`src/rtl/assignment_2.sv`:
```
// assignment_2: WIDTH-bit ripple-carry adder built from full-adder cells.
// Combinational Sum/Cout plus a registered copy captured on en.
// Optional build macro: CARRY_COUNT_EN adds a saturating 16-bit carry-out counter.
module assignment_2 #(
  parameter int unsigned WIDTH = 1
) (
  input  logic             clk,
  input  logic             rst_n,
  input  logic [WIDTH-1:0] A,
  input  logic [WIDTH-1:0] B,
  input  logic             Cin,
  input  logic             en,
  output logic [WIDTH-1:0] Sum,
  output logic             Cout,
  output logic [WIDTH-1:0] sum_q,
  output logic             cout_q,
  output logic             valid_q
`ifdef CARRY_COUNT_EN
  ,
  output logic [15:0]      carry_cnt
`endif
);

  logic [WIDTH:0]   c;
  logic [WIDTH-1:0] s;

  assign c[0] = Cin;

  // Chain of full-adder cells; carry ripples from bit 0 upward.
  for (genvar i = 0; i < WIDTH; i++) begin : g_fa
    assign s[i]   = A[i] ^ B[i] ^ c[i];
    assign c[i+1] = (A[i] & B[i]) | (A[i] & c[i]) | (B[i] & c[i]);
  end

  assign Sum  = s;
  assign Cout = c[WIDTH];

  // Capture register: sync reset wins over en; valid pulses for one cycle per capture.
  always_ff @(posedge clk) begin
    if (!rst_n) begin
      sum_q   <= '0;
      cout_q  <= 1'b0;
      valid_q <= 1'b0;
    end else if (en) begin
      sum_q   <= Sum;
      cout_q  <= Cout;
      valid_q <= 1'b1;
    end else begin
      valid_q <= 1'b0;
    end
  end

`ifdef CARRY_COUNT_EN
  localparam int unsigned CNT_W   = 16;
  localparam logic [CNT_W-1:0] CNT_MAX = '1;

  logic [CNT_W-1:0] cnt;

  // Count enabled carry-outs, sticking at all-ones instead of wrapping.
  always_ff @(posedge clk) begin
    if (!rst_n) begin
      cnt <= '0;
    end else if (en && Cout && (cnt != CNT_MAX)) begin
      cnt <= cnt + CNT_W'(1);
    end
  end

  assign carry_cnt = cnt;
`endif

endmodule

```
`config.mk`:
```
export PLATFORM = ihp-sg13g2
export DESIGN_NAME = assignment_2
export DESIGN_NICKNAME = d
export VERILOG_FILES = /design/src/rtl/assignment_2.sv
export SDC_FILE = /design/constraint.sdc
export NUM_CORES = 1
export LEC_CHECK = 0
export ABC_AREA = 1
export BUFFER_PORTS_ARGS = -buffer_cell sg13g2_buf_4
export CORE_AREA = 25 25 88 91
export CTS_CLUSTER_DIAMETER = 30
export CTS_CLUSTER_SIZE = 5
export DETAILED_ROUTE_END_ITERATION = 7
export DIE_AREA = 0 0 113 116
export PLACE_DENSITY = 0.35
export SYNTH_ARGS = -nofsm -noshare
export SYNTH_HDL_FRONTEND = slang
export SYNTH_SLANG_ARGS = --single-unit
```
`constraint.sdc`:
```
create_clock -name clk -period 0.8 [get_ports clk]
set_clock_uncertainty 0.1 [all_clocks]
set_input_delay 0.08 -clock clk [delete_from_list [all_inputs] [get_ports clk]]
set_output_delay 0.08 -clock clk [all_outputs]
set_load 0.02 [all_outputs]
```
* Word level (Yosys, flattened, before mapping)
Index checks and enable logic that the tools add are counted.
** Word-level totals
- Register bits after elaboration :: 3
- Input port bits :: 6
- Output and inout port bits :: 5
- Logic and storage cells :: 11
** Cells by class
- Muxes and demuxes :: 1
- Bitwise logic cells :: 7
** Operators by type and width (number)
- 1-bit AND :: 3
- 1-bit bitwise OR :: 2
- 1-bit XOR :: 2
- 1-bit two-way mux :: 1

* Depth between registers and ports, before layout
Gate-level depths: netlist of run 1.
- Depth in word-level cells :: 3
- Mapped depth :: 6
- Depth with buffers taken out :: 6

* Least setup slack after synthesis of run 1
Ideal clock, no wire load.
- Kind :: register to register
- Start point :: reg, netlist name sum_q
- End point :: reg sum_q
- Arrival time :: 0.413 ns
- Required time :: 0.582 ns
- Setup slack :: 0.169 ns
- Stages on the path, launching flop included :: 4
- Buffers on the path :: 0
- Path through :: dfrbpq_1 > nor2_1 > nor2b_1 > nor2b_2
** RTL lines
- end signal: assignment :: RTL line 45 : sum_q <= Sum;
- end: declaration :: RTL line 15 : output logic [WIDTH-1:0] sum_q,

* Worst setup path in the final report of run 1
- Start point :: in en
- End point :: reg valid_q
** On the way
- Word-level cells in the longest chain between the ends :: 1
** Ends and longest elaborated chain
- start: declaration :: RTL line 12 : input logic en,
- 1-bit two-way mux :: RTL line 44 : end else if (en) begin
- end signal: assignment :: RTL line 43 : valid_q <= 1'b0;
- end signal: assignment :: RTL line 47 : valid_q <= 1'b1;
- end signal: assignment :: RTL line 49 : valid_q <= 1'b0;
- end: declaration :: RTL line 17 : output logic valid_q
No other way between the ends.
A chain may end at the register's enable or synchronous reset.

==> metrics.md, run 1 <==
| Metric | Value |
|---|---|
| Status | `completed` |
| Full die area | `13100 um2` |
| Multi-input gate area | `approximately 140 um2` |
| Final worst path period need | `0.675 ns` |
| Metal2 WL | `386 um` |
| Synth cell types | `13` |
| Antenna violations before repair | `0` |
| FF+latch area | `between 100 and 150 um2` |
| Worst path slowest cell | `dlygate4sd3_1` |
| Max H-tree Level | `1` |
| WL/cell | `20.6 um` |
| DRT iter0 DRCs | `6` |
| Dpl hpwl | `~700 um` |
| Pins over their fanout limit | `0` |
| Finished Cell Area | `between 500 and 600 um2` |
| P&R area growth vs syn | `68.1%` |
| Hold WC Path Type | `in2reg` |
| Pwr Total | `roughly 430 uW` |
| Num tapcells | `0` |
| Final WL | `a little under 900 um` |
| Cells on worst reg2reg path | `3` |
| Tot GR Track Use | `about 1.0%` |
| Max transition margin | `between 90 and 100%` |
| Hold Path Stages | `3` |
| Routed Metal3 length | `just under 500 um` |
| Pre-Repair DR Iteration Count | `2` |
| Dpl cell area | `roughly 500 um2` |
| Area contributors post-synth | `dfrbpq_1 45%, nand2_2 9.9%, nor2b_2 7.7%` |
| Kind of critical path | `in2reg` |
| Cell row count | `17` |
| Final setup fails | `0` |
| Worst-path clk slew | `0.03 ns` |
| Pin count of the biggest net entering global routing | `6` |
| Cells along the critical path | `buf_4, dlygate4sd3_1, nand2_1, inv_1` |
| # Post-CTS Setup Buffers | `0` |
| Worst skew pair latency | `0.14 ns` |
| Ys flop type | `dfrbpq_1` |
| Via count | `approximately 170` |
| First-pass GRT wire length | `1350 um` |
| Total negative slack | `0 ns` |
| Average instance area after synthesis | `approximately 14 um2` |
| Slew @ Worst Pin | `0.120 ns` |
| Required @ worst endpoint | `between 0.7 and 0.8 ns` |
| Number of fill cells | `just over 300` |
| Die Ht | `around 120 um` |
| Vias/cell | `4.12` |
| DR WL Metal4 | `0 um` |
| CP Max Fanout | `5` |
| Synth top area share | `roughly 45%` |
| Crit. End Element | `flip-flop` |
| Clock sinks | `3` |
| Post-synth design cell area | `between 300 and 400 um2` |
| Final-report hold violation count | `0` |
| Number of global-route vias before repair | `215` |
| Final nets | `49` |
| Slowest stage delay, CP | `~0.37 ns` |
| Power per cell area | `approximately 780 nW/um2` |
| IO Count | `11` |
| DRC | `0` |
| Worst path arrival time | `~0.6 ns` |
| YS warnings | `1` |
| Gr ovfl total | `0` |
| Synth cell count leaders | `4 x inv_1, 3 x dfrbpq_1, 3 x nand2_2` |
| Post-synth top area cell | `dfrbpq_1` |
| GPL Wtd Cong | `between 0.5 and 0.6` |
| CP Launch Type | `primary input` |
| TritonCTS Buffers | `3` |
| CTS tree | `done` |
| Clock root buffer master | `buf_2` |
| I/O Buffers | `10` |
| Seq/Total Area, Yosys | `between 40% and 50%` |
| Tcrit/Tclk final | `84.4%` |
| Leakage Power | `about 0.22 uW` |
| Maxcap violations | `0` |
| Cells after Synth | `24` |
| RSZ-0062 raised after global routing | `no` |
| Die X-Extent | `between 100 and 150 um` |
| Routed Antenna Nets | `0` |
| #FFs+latches synth | `3` |
| Fmax | `1.48 GHz` |
| Starting Density | `under 10%` |
| Fraction of layout cells with a size suffix above 1 | `a little under half` |
| Worst-case vdd ir drop | `roughly 0.72 mV` |
| Core area | `4010 um2` |
| Top-count cell post-synth | `inv_1` |
| Max-slew violation count | `0` |
| Clock buffer depth | `2` |
| # diodes | `0` |
==> state kept, by name, summed over array words and instances, names as in the netlist <==
| name | cells |
|---|---|
| cout_q | 1 |
| valid_q | 1 |
| sum_q | 1 |
==> critical path, delay by kind of cell <==
kind | cells | cell delay [ns]
buffers and inverters | 3 | 0.48
and+or+nand+nor | 1 | 0.05
==> final cells by class <==
cell class                      count  area share, %
Clock buffer                        3           4.90
Clock inverter                      1          0.980
Inverter                            6           6.54
Multi-Input combinational cell     14           25.2
Sequential cell                     3           26.5
Tie cell                            3           3.92
Timing Repair Buffer               12           32.0
==> through the flow <==
| stage | utilization [%] | setup slack, ns | instances | hold slack (ns) |
|---|---|---|---|---|
| 6_report | 13.8 | 0.125 | 42 | 0.00596 |
| 3_5_place_dp | 12.2 | 0.125 | 36 | 0.138 |
| 3_3_place_gp | 12.2 | 0.132 | 36 | 0.138 |
| 4_1_cts | 13.8 | 0.125 | 42 | 0.00184 |
| 5_1_grt | 13.8 | 0.0778 | 42 | 0.0134 |
| 2_1_floorplan | - | 0.169 | 26 | 0.0551 |
==> worst paths after layout <==
path / to / slack (ns) / from
max: valid_q / 0.12 / en
min: cout_q / 0.006 / rst_n
max reg2reg: sum_q / 0.21 / sum_q
min reg2reg: cout_q / 0.24 / cout_q
==> layout by cell type, fill, tap and decap left out <==
| cell | instances |
|---|---|
| buf_4 | 10 |
| xnor2_1 | 1 |
| dlygate4sd3_1 | 2 |
| nand2_2 | 3 |
| inv_2 | 2 |
| nor2b_1 | 1 |
| a21oi_1 | 1 |
| nand3_1 | 1 |
| buf_2 | 3 |
| inv_1 | 5 |
| o21ai_1 | 2 |
| nor2_1 | 1 |
| nand2_1 | 2 |
| tiehi | 3 |
| nor2b_2 | 2 |
| dfrbpq_1 | 3 |
==> cells by family after synthesis <==
group	after synthesis	share of synthesized area, %
and+or+nand+nor	10	29.7
buffers and inverters	6	11.0
AOI/OAI and AO/OA	3	8.24
DFF	3	44.5
xor gates and xnor gates	1	4.40
other	1	2.20
==> layer usage <==
metal	global-route usage (%)	share of wire, %
Metal2	2.18	45
Metal5	0	0
Metal4	0	0
Metal3	2.02	55
==> repair_timing <==
action,CTS,global route
hold buffers,2,0
resized for setup,0,0
setup endpoints to repair,0,0
hold endpoints to repair,1,0
==> where the power goes <==
part,switching (uW),total (uW),internal (uW)
clock,49.2,126,76.8
combinational,39.6,88.1,48.4
sequential,2.79,216,214
total,91.6,431,339
Power figures use the tool's default switching activity.
==> run 2: changes to the inputs <==
Settings changed: PLACE_DENSITY 0.35 to 0.34.
==> metrics.md, run 2 (synthesis results as in run 1) <==
| Metric | Value |
|---|---|
| Die X-Extent | `between 100 and 150 um` |
| Kind of critical path | `in2reg` |
| Clock power frac | `29.0%` |
| Hold WC Path Type | `in2reg` |
| Routed Antenna Nets | `0` |
| Number of fill cells | `~310` |
| Commonest cells after routing, fill and taps aside | `10 x buf_4, 5 x inv_1` |
| Clock root buffer master | `buf_2` |
| CP Max Fanout | `3` |
| Tcrit/Tclk final | `about 84%` |
| Status | `completed` |
| Power per cell area | `between 700 and 800 nW/um2` |
| Worst R2R Setup Slack | `roughly 0.21 ns` |
| Core area | `between 4000 and 5000 um2` |
| Clock buffer depth | `2` |
| Largest regs | `cout_q x1, sum_q x1, valid_q x1` |
| First-pass GRT wire length | `between 1000 and 1500 um` |
| Final worst path period need | `between 0.6 and 0.7 ns` |
| Cell row count | `17` |
| Dpl hpwl | `approximately 700 um` |
| Final WL | `818 um` |
| Comb power frac | `just under 20%` |
| Finished Cell Area | `roughly 540 um2` |
| Antenna violations before repair | `0` |
| Crit. End Element | `flip-flop` |
| Leakage Power | `between 0.2 and 0.25 uW` |
| Worst path arrival time | `0.59 ns` |
| I/O Buffers | `10` |
| Clock sinks | `3` |
| P&R area growth vs syn | `63.2%` |
| # resized after CTS | `0` |
| Fraction of layout cells with a size suffix above 1 | `between 40% and 50%` |
| Tot GR Track Use | `between 1 and 1.5%` |
| Worst skew pair latency | `about 0.13 ns` |
| IO Count | `11` |
| # diodes | `0` |
| Dpl cell area | `slightly below 500 um2` |
| Num tapcells | `0` |
| Finished Core Util | `a little over an eighth` |
| Pint | `~340 uW` |
| Full die area | `13100 um2` |
| Via count | `about 180` |
| Max transition margin | `95.1%` |
| Switching share of power | `about a fifth` |
| Flop pwr share | `between 50 and 60%` |
| Pin count of the biggest net entering global routing | `6` |
| Max H-tree Level | `1` |
| Worst-path clk slew | `~0.030 ns` |
| Final-report hold violation count | `0` |
| CP Launch Type | `primary input` |
| Cts hold-fix bufs | `1` |
| Die Ht | `roughly 120 um` |
| Cells along the critical path | `buf_4, dlygate4sd3_1, nand2_1, inv_1` |
| Slowest stage delay, CP | `0.36 ns` |
| Final nets | `48` |
| Final setup fails | `0` |
| Max-slew violation count | `0` |
| Multi-input gate area | `140 um2` |
| Required @ worst endpoint | `around 0.72 ns` |
| Worst-case vdd ir drop | `1.18 mV` |
| Maxcap violations | `0` |
| CTS tree | `done` |
| Final worst setup slack | `approximately 0.13 ns` |
| Switching power | `87.8 uW` |
| Commonest non-fill, non-tap cell in the layout | `buf_4` |
| WL/cell | `20.0 um` |
| Vias/cell | `between 4 and 5` |
| Number of global-route vias before repair | `223` |
| FF+latch area | `147 um2` |
| DRC | `0` |
| Gr ovfl total | `0` |
| TritonCTS Buffers | `3` |
| RSZ-0062 raised after global routing | `no` |
| GPL Wtd Cong | `roughly 0.5` |
| Slew @ Worst Pin | `between 0.1 and 0.15 ns` |
| Fmax | `1.49 GHz` |
| Pre-Repair DR Iteration Count | `2` |
| DRT iter0 DRCs | `12` |
| # Post-CTS Setup Buffers | `0` |
| Pre-CTS WS | `0.132 ns` |
| Starting Density | `8.24%` |
| Total negative slack | `0 ns` |
| Pins over their fanout limit | `0` |
| Worst path slowest cell | `dlygate4sd3_1` |
[run 2: changes by cell type in the layout (fill, tap and decap cells not counted), sizes merged]
cell	change
dlygate4sd3	-1
[run 2: area by class of cell]
cell class / count / area share [%]
repair buffers: 11 / 30.0
flip-flops and latches: 3 / 27.3
multi-input cells: 14 / 25.9
inverters: 6 / 6.73
clock buffers: 3 / 5.05
tie cells: 3 / 4.04
clock inverters: 1 / 1.01
[run 2: worst max-delay path: cells and delay by family]
kind,cells,cell delay (ns)
buffers and inverters,3,0.46
and+or+nand+nor,1,0.05
[run 2: power groups by stage]
stage | sequential [uW] | clock, uW | combinational (uW)
after floorplan | 223 | 0 | 32.1
after global placement | 218 | 0 | 84.5
after detailed placement | 218 | 0 | 83.5
after CTS | 217 | 128 | 86.9
after global routing | 218 | 143 | 94.7
final | 217 | 123 | 84.5
[run 2: per-stage QoR]
step                total power (uW)  hold slack [ns]  instances
finish                           424          0.00506         41
global route                     455           0.0102         41
CTS                              432          0.00404         41
detailed placement               302            0.136         36
global placement                 302            0.137         36
floorplan                        255           0.0551         26
[run 2: path summary, 6_finish.rpt]
| check | start | end | cells past startpoint |
|---|---|---|---|
| max | rst_n | valid_q | 4 |
| min | rst_n | cout_q | 3 |
| max reg2reg | sum_q | sum_q | 3 |
| min reg2reg | cout_q | cout_q | 2 |
[run 2: routing by layer]
layer / global-route usage, % / wire length, um / share of wire [%]
Metal2: 1.90 / 315 / 39
Metal3: 2.32 / 502 / 61
Metal4: 0 / 0 / 0
Metal5: 0 / 0 / 0
==> run 3: changes to the inputs <==
Settings changed: ABC_AREA 1 to 0, PLACE_DENSITY 0.34 to 0.33.
==> metrics.md, run 3 <==
| Metric | Value |
|---|---|
| Status | `completed` |
| Core area | `between 4000 and 5000 um2` |
| Required @ worst endpoint | `0.62 ns` |
| Final setup fails | `0` |
| Max transition margin | `a little over nine tenths` |
| Full die area | `between 10000 and 15000 um2` |
| Global routing usage on Metal4 | `0%` |
| First-pass GRT wire length | `about 1200 um` |
| WL/cell | `approximately 24 um` |
| Busiest grt layer | `Metal3` |
| Leakage Power | `about 0.22 uW` |
| Max H-tree Level | `1` |
| Pwr Total | `about 420 uW` |
| Final worst setup slack | `0.0891 ns` |
| Commonest non-fill, non-tap cell in the layout | `buf_4` |
| Pre-Repair DR Iteration Count | `2` |
| Vias/cell | `4.68` |
| Kind of critical path | `in2out` |
| Die X-Extent | `about 110 um` |
| Starting Density | `roughly 7.5%` |
| Cts hold-fix bufs | `0` |
| Gr ovfl total | `0` |
| Switching share of power | `20.8%` |
| Clock buffer depth | `2` |
| Metal2 usage | `approximately 1.8%` |
| Total negative slack | `0 ns` |
| Dpl hpwl | `just under 700 um` |
| Finished Cell Area | `492 um2` |
| Power per cell area | `around 860 nW/um2` |
| TritonCTS Buffers | `3` |
| Synth cell types | `11` |
| YS warnings | `1` |
| DR WL Metal4 | `0 um` |
| Pint | `between 300 and 400 uW` |
| Slew @ Worst Pin | `roughly 0.13 ns` |
| DRC | `0` |
| Tcrit/Tclk final | `between 80 and 90%` |
| Number of fill cells | `between 300 and 400` |
| DRT iter0 DRCs | `33` |
| Pre-CTS WS | `0.0838 ns` |
| Average instance area after synthesis | `approximately 17 um2` |
| Pin count of the biggest net entering global routing | `7` |
| Final nets | `between 40 and 50` |
| Flop pwr share | `between 50% and 60%` |
| Num tapcells | `0` |
| I/O Buffers | `10` |
| CP Max Fanout | `3` |
| Post-synth top area cell | `dfrbpq_1` |
| #FFs+latches synth | `3` |
| Fmax | `roughly 1.4 GHz` |
| Ys flop type | `dfrbpq_1` |
| P&R area growth vs syn | `64.2%` |
| RSZ-0062 raised after global routing | `no` |
| Maxcap violations | `0` |
| Largest regs | `cout_q x1, sum_q x1, valid_q x1` |
| Die Ht | `116 um` |
| Commonest cells after routing, fill and taps aside | `10 x buf_4, 3 x buf_2, 3 x dfrbpq_1, 3 x tiehi` |
| Post-synth design cell area | `about 300 um2` |
| Via count | `approximately 160` |
| Crit. End Element | `primary output` |
| Synth top area share | `about half` |
| Cells after Synth | `18` |
| Metal2 WL | `about 360 um` |
| Clock power frac | `roughly 30%` |
| # diodes | `0` |
| Worst-path clk slew | `0.03 ns` |
| Area contributors post-synth | `dfrbpq_1 49%, xnor2_1 9.7%, nand3b_1 8.5%` |
| Hold WC Path Type | `in2reg` |
| CTS tree | `done` |
| Cell row count | `17` |
| Routed Metal3 length | `~440 um` |
| CP Launch Type | `primary input` |
| Antenna violations before repair | `0` |
| # Post-CTS Setup Buffers | `0` |
| Final WL | `about 800 um` |
| Clock sinks | `3` |
| IO Count | `11` |
| Clock root buffer master | `buf_2` |
| # resized after CTS | `0` |
| Seq/Total Area, Yosys | `just under 50%` |
| Comb power frac | `between 10% and 20%` |
| Worst path arrival time | `around 0.53 ns` |
| GPL Wtd Cong | `around 0.48` |
| Dpl cell area | `roughly 460 um2` |
| Metal3 Use GR | `2.21%` |
| Fraction of layout cells with a size suffix above 1 | `41.2%` |
| Worst skew pair latency | `0.14 ns` |
| Number of global-route vias before repair | `191` |
| Pins over their fanout limit | `0` |
| Final worst path period need | `0.711 ns` |
| Final-report hold violation count | `0` |
| Tot GR Track Use | `under 10%` |
| Worst-case vdd ir drop | `approximately 3.4 mV` |
| Max-slew violation count | `0` |
| Routed Antenna Nets | `0` |
| Top-count cell post-synth | `dfrbpq_1` |
| Switching power | `between 80 and 90 uW` |
run 3: area by class of cell:
type	count	area (um2)	share of cell area, %
repair buffers	10	145	29.5
flip-flops and latches	3	147	29.9
clock buffers	3	27.2	5.54
multi-input cells	14	145	29.5
clock inverters	1	5.44	1.11
tie cells	3	21.8	4.43
run 3: per-stage QoR:
stage / std cells / hold slack (ns) / util [%]
2_1_floorplan: 20 / 0.0665 / -
3_5_place_dp: 30 / 0.156 / 11.4
3_3_place_gp: 30 / 0.156 / 11.4
4_1_cts: 34 / 0.0149 / 12.3
5_1_grt: 34 / 0.0153 / 12.3
6_report: 34 / 0.0161 / 12.3
run 3: kinds of logic (layout without fill, tap and decap cells):
family                 after synthesis  after routing  synth area share, %
AND/OR/NAND/NOR                     10             10                 32.7
flip-flops                           3              3                 49.1
AO/OA/AOI/OAI                        2              2                 6.06
XOR/XNOR                             2              2                 9.70
other                                1              3                 2.42
buffers and inverters                0             14                    0
run 3: per-layer routing:
metal | part of all wire, % | vias up
Metal2 | 45 | 67
Metal3 | 55 | 0
Metal4 | 0 | 0
Metal5 | 0 | -
Metal1 | - | 92
run 3: final timing paths:
path                from       to  slack, ns  cells past startpoint
hold / removal        en  valid_q       0.02                      2
setup / recovery       B      Sum       0.09                      4
setup reg to reg   sum_q    sum_q       0.25                      2
hold reg to reg   cout_q   cout_q       0.23                      2
run 3: power by group through the flow:
stage                     Sequential, uW  Clock [uW]  Combinational, uW
final                                218         125               80.6
after global routing                 218         145               88.5
after floorplan                      225           0               27.2
after global placement               220           0               82.9
after detailed placement             220           0               82.5
after CTS                            218         131               82.7
run 3: worst max-delay path, cell delays in order:
cell and delay, ns:
buf_4 0.07, xnor2_1 0.13, xnor2_1 0.12, buf_4 0.13
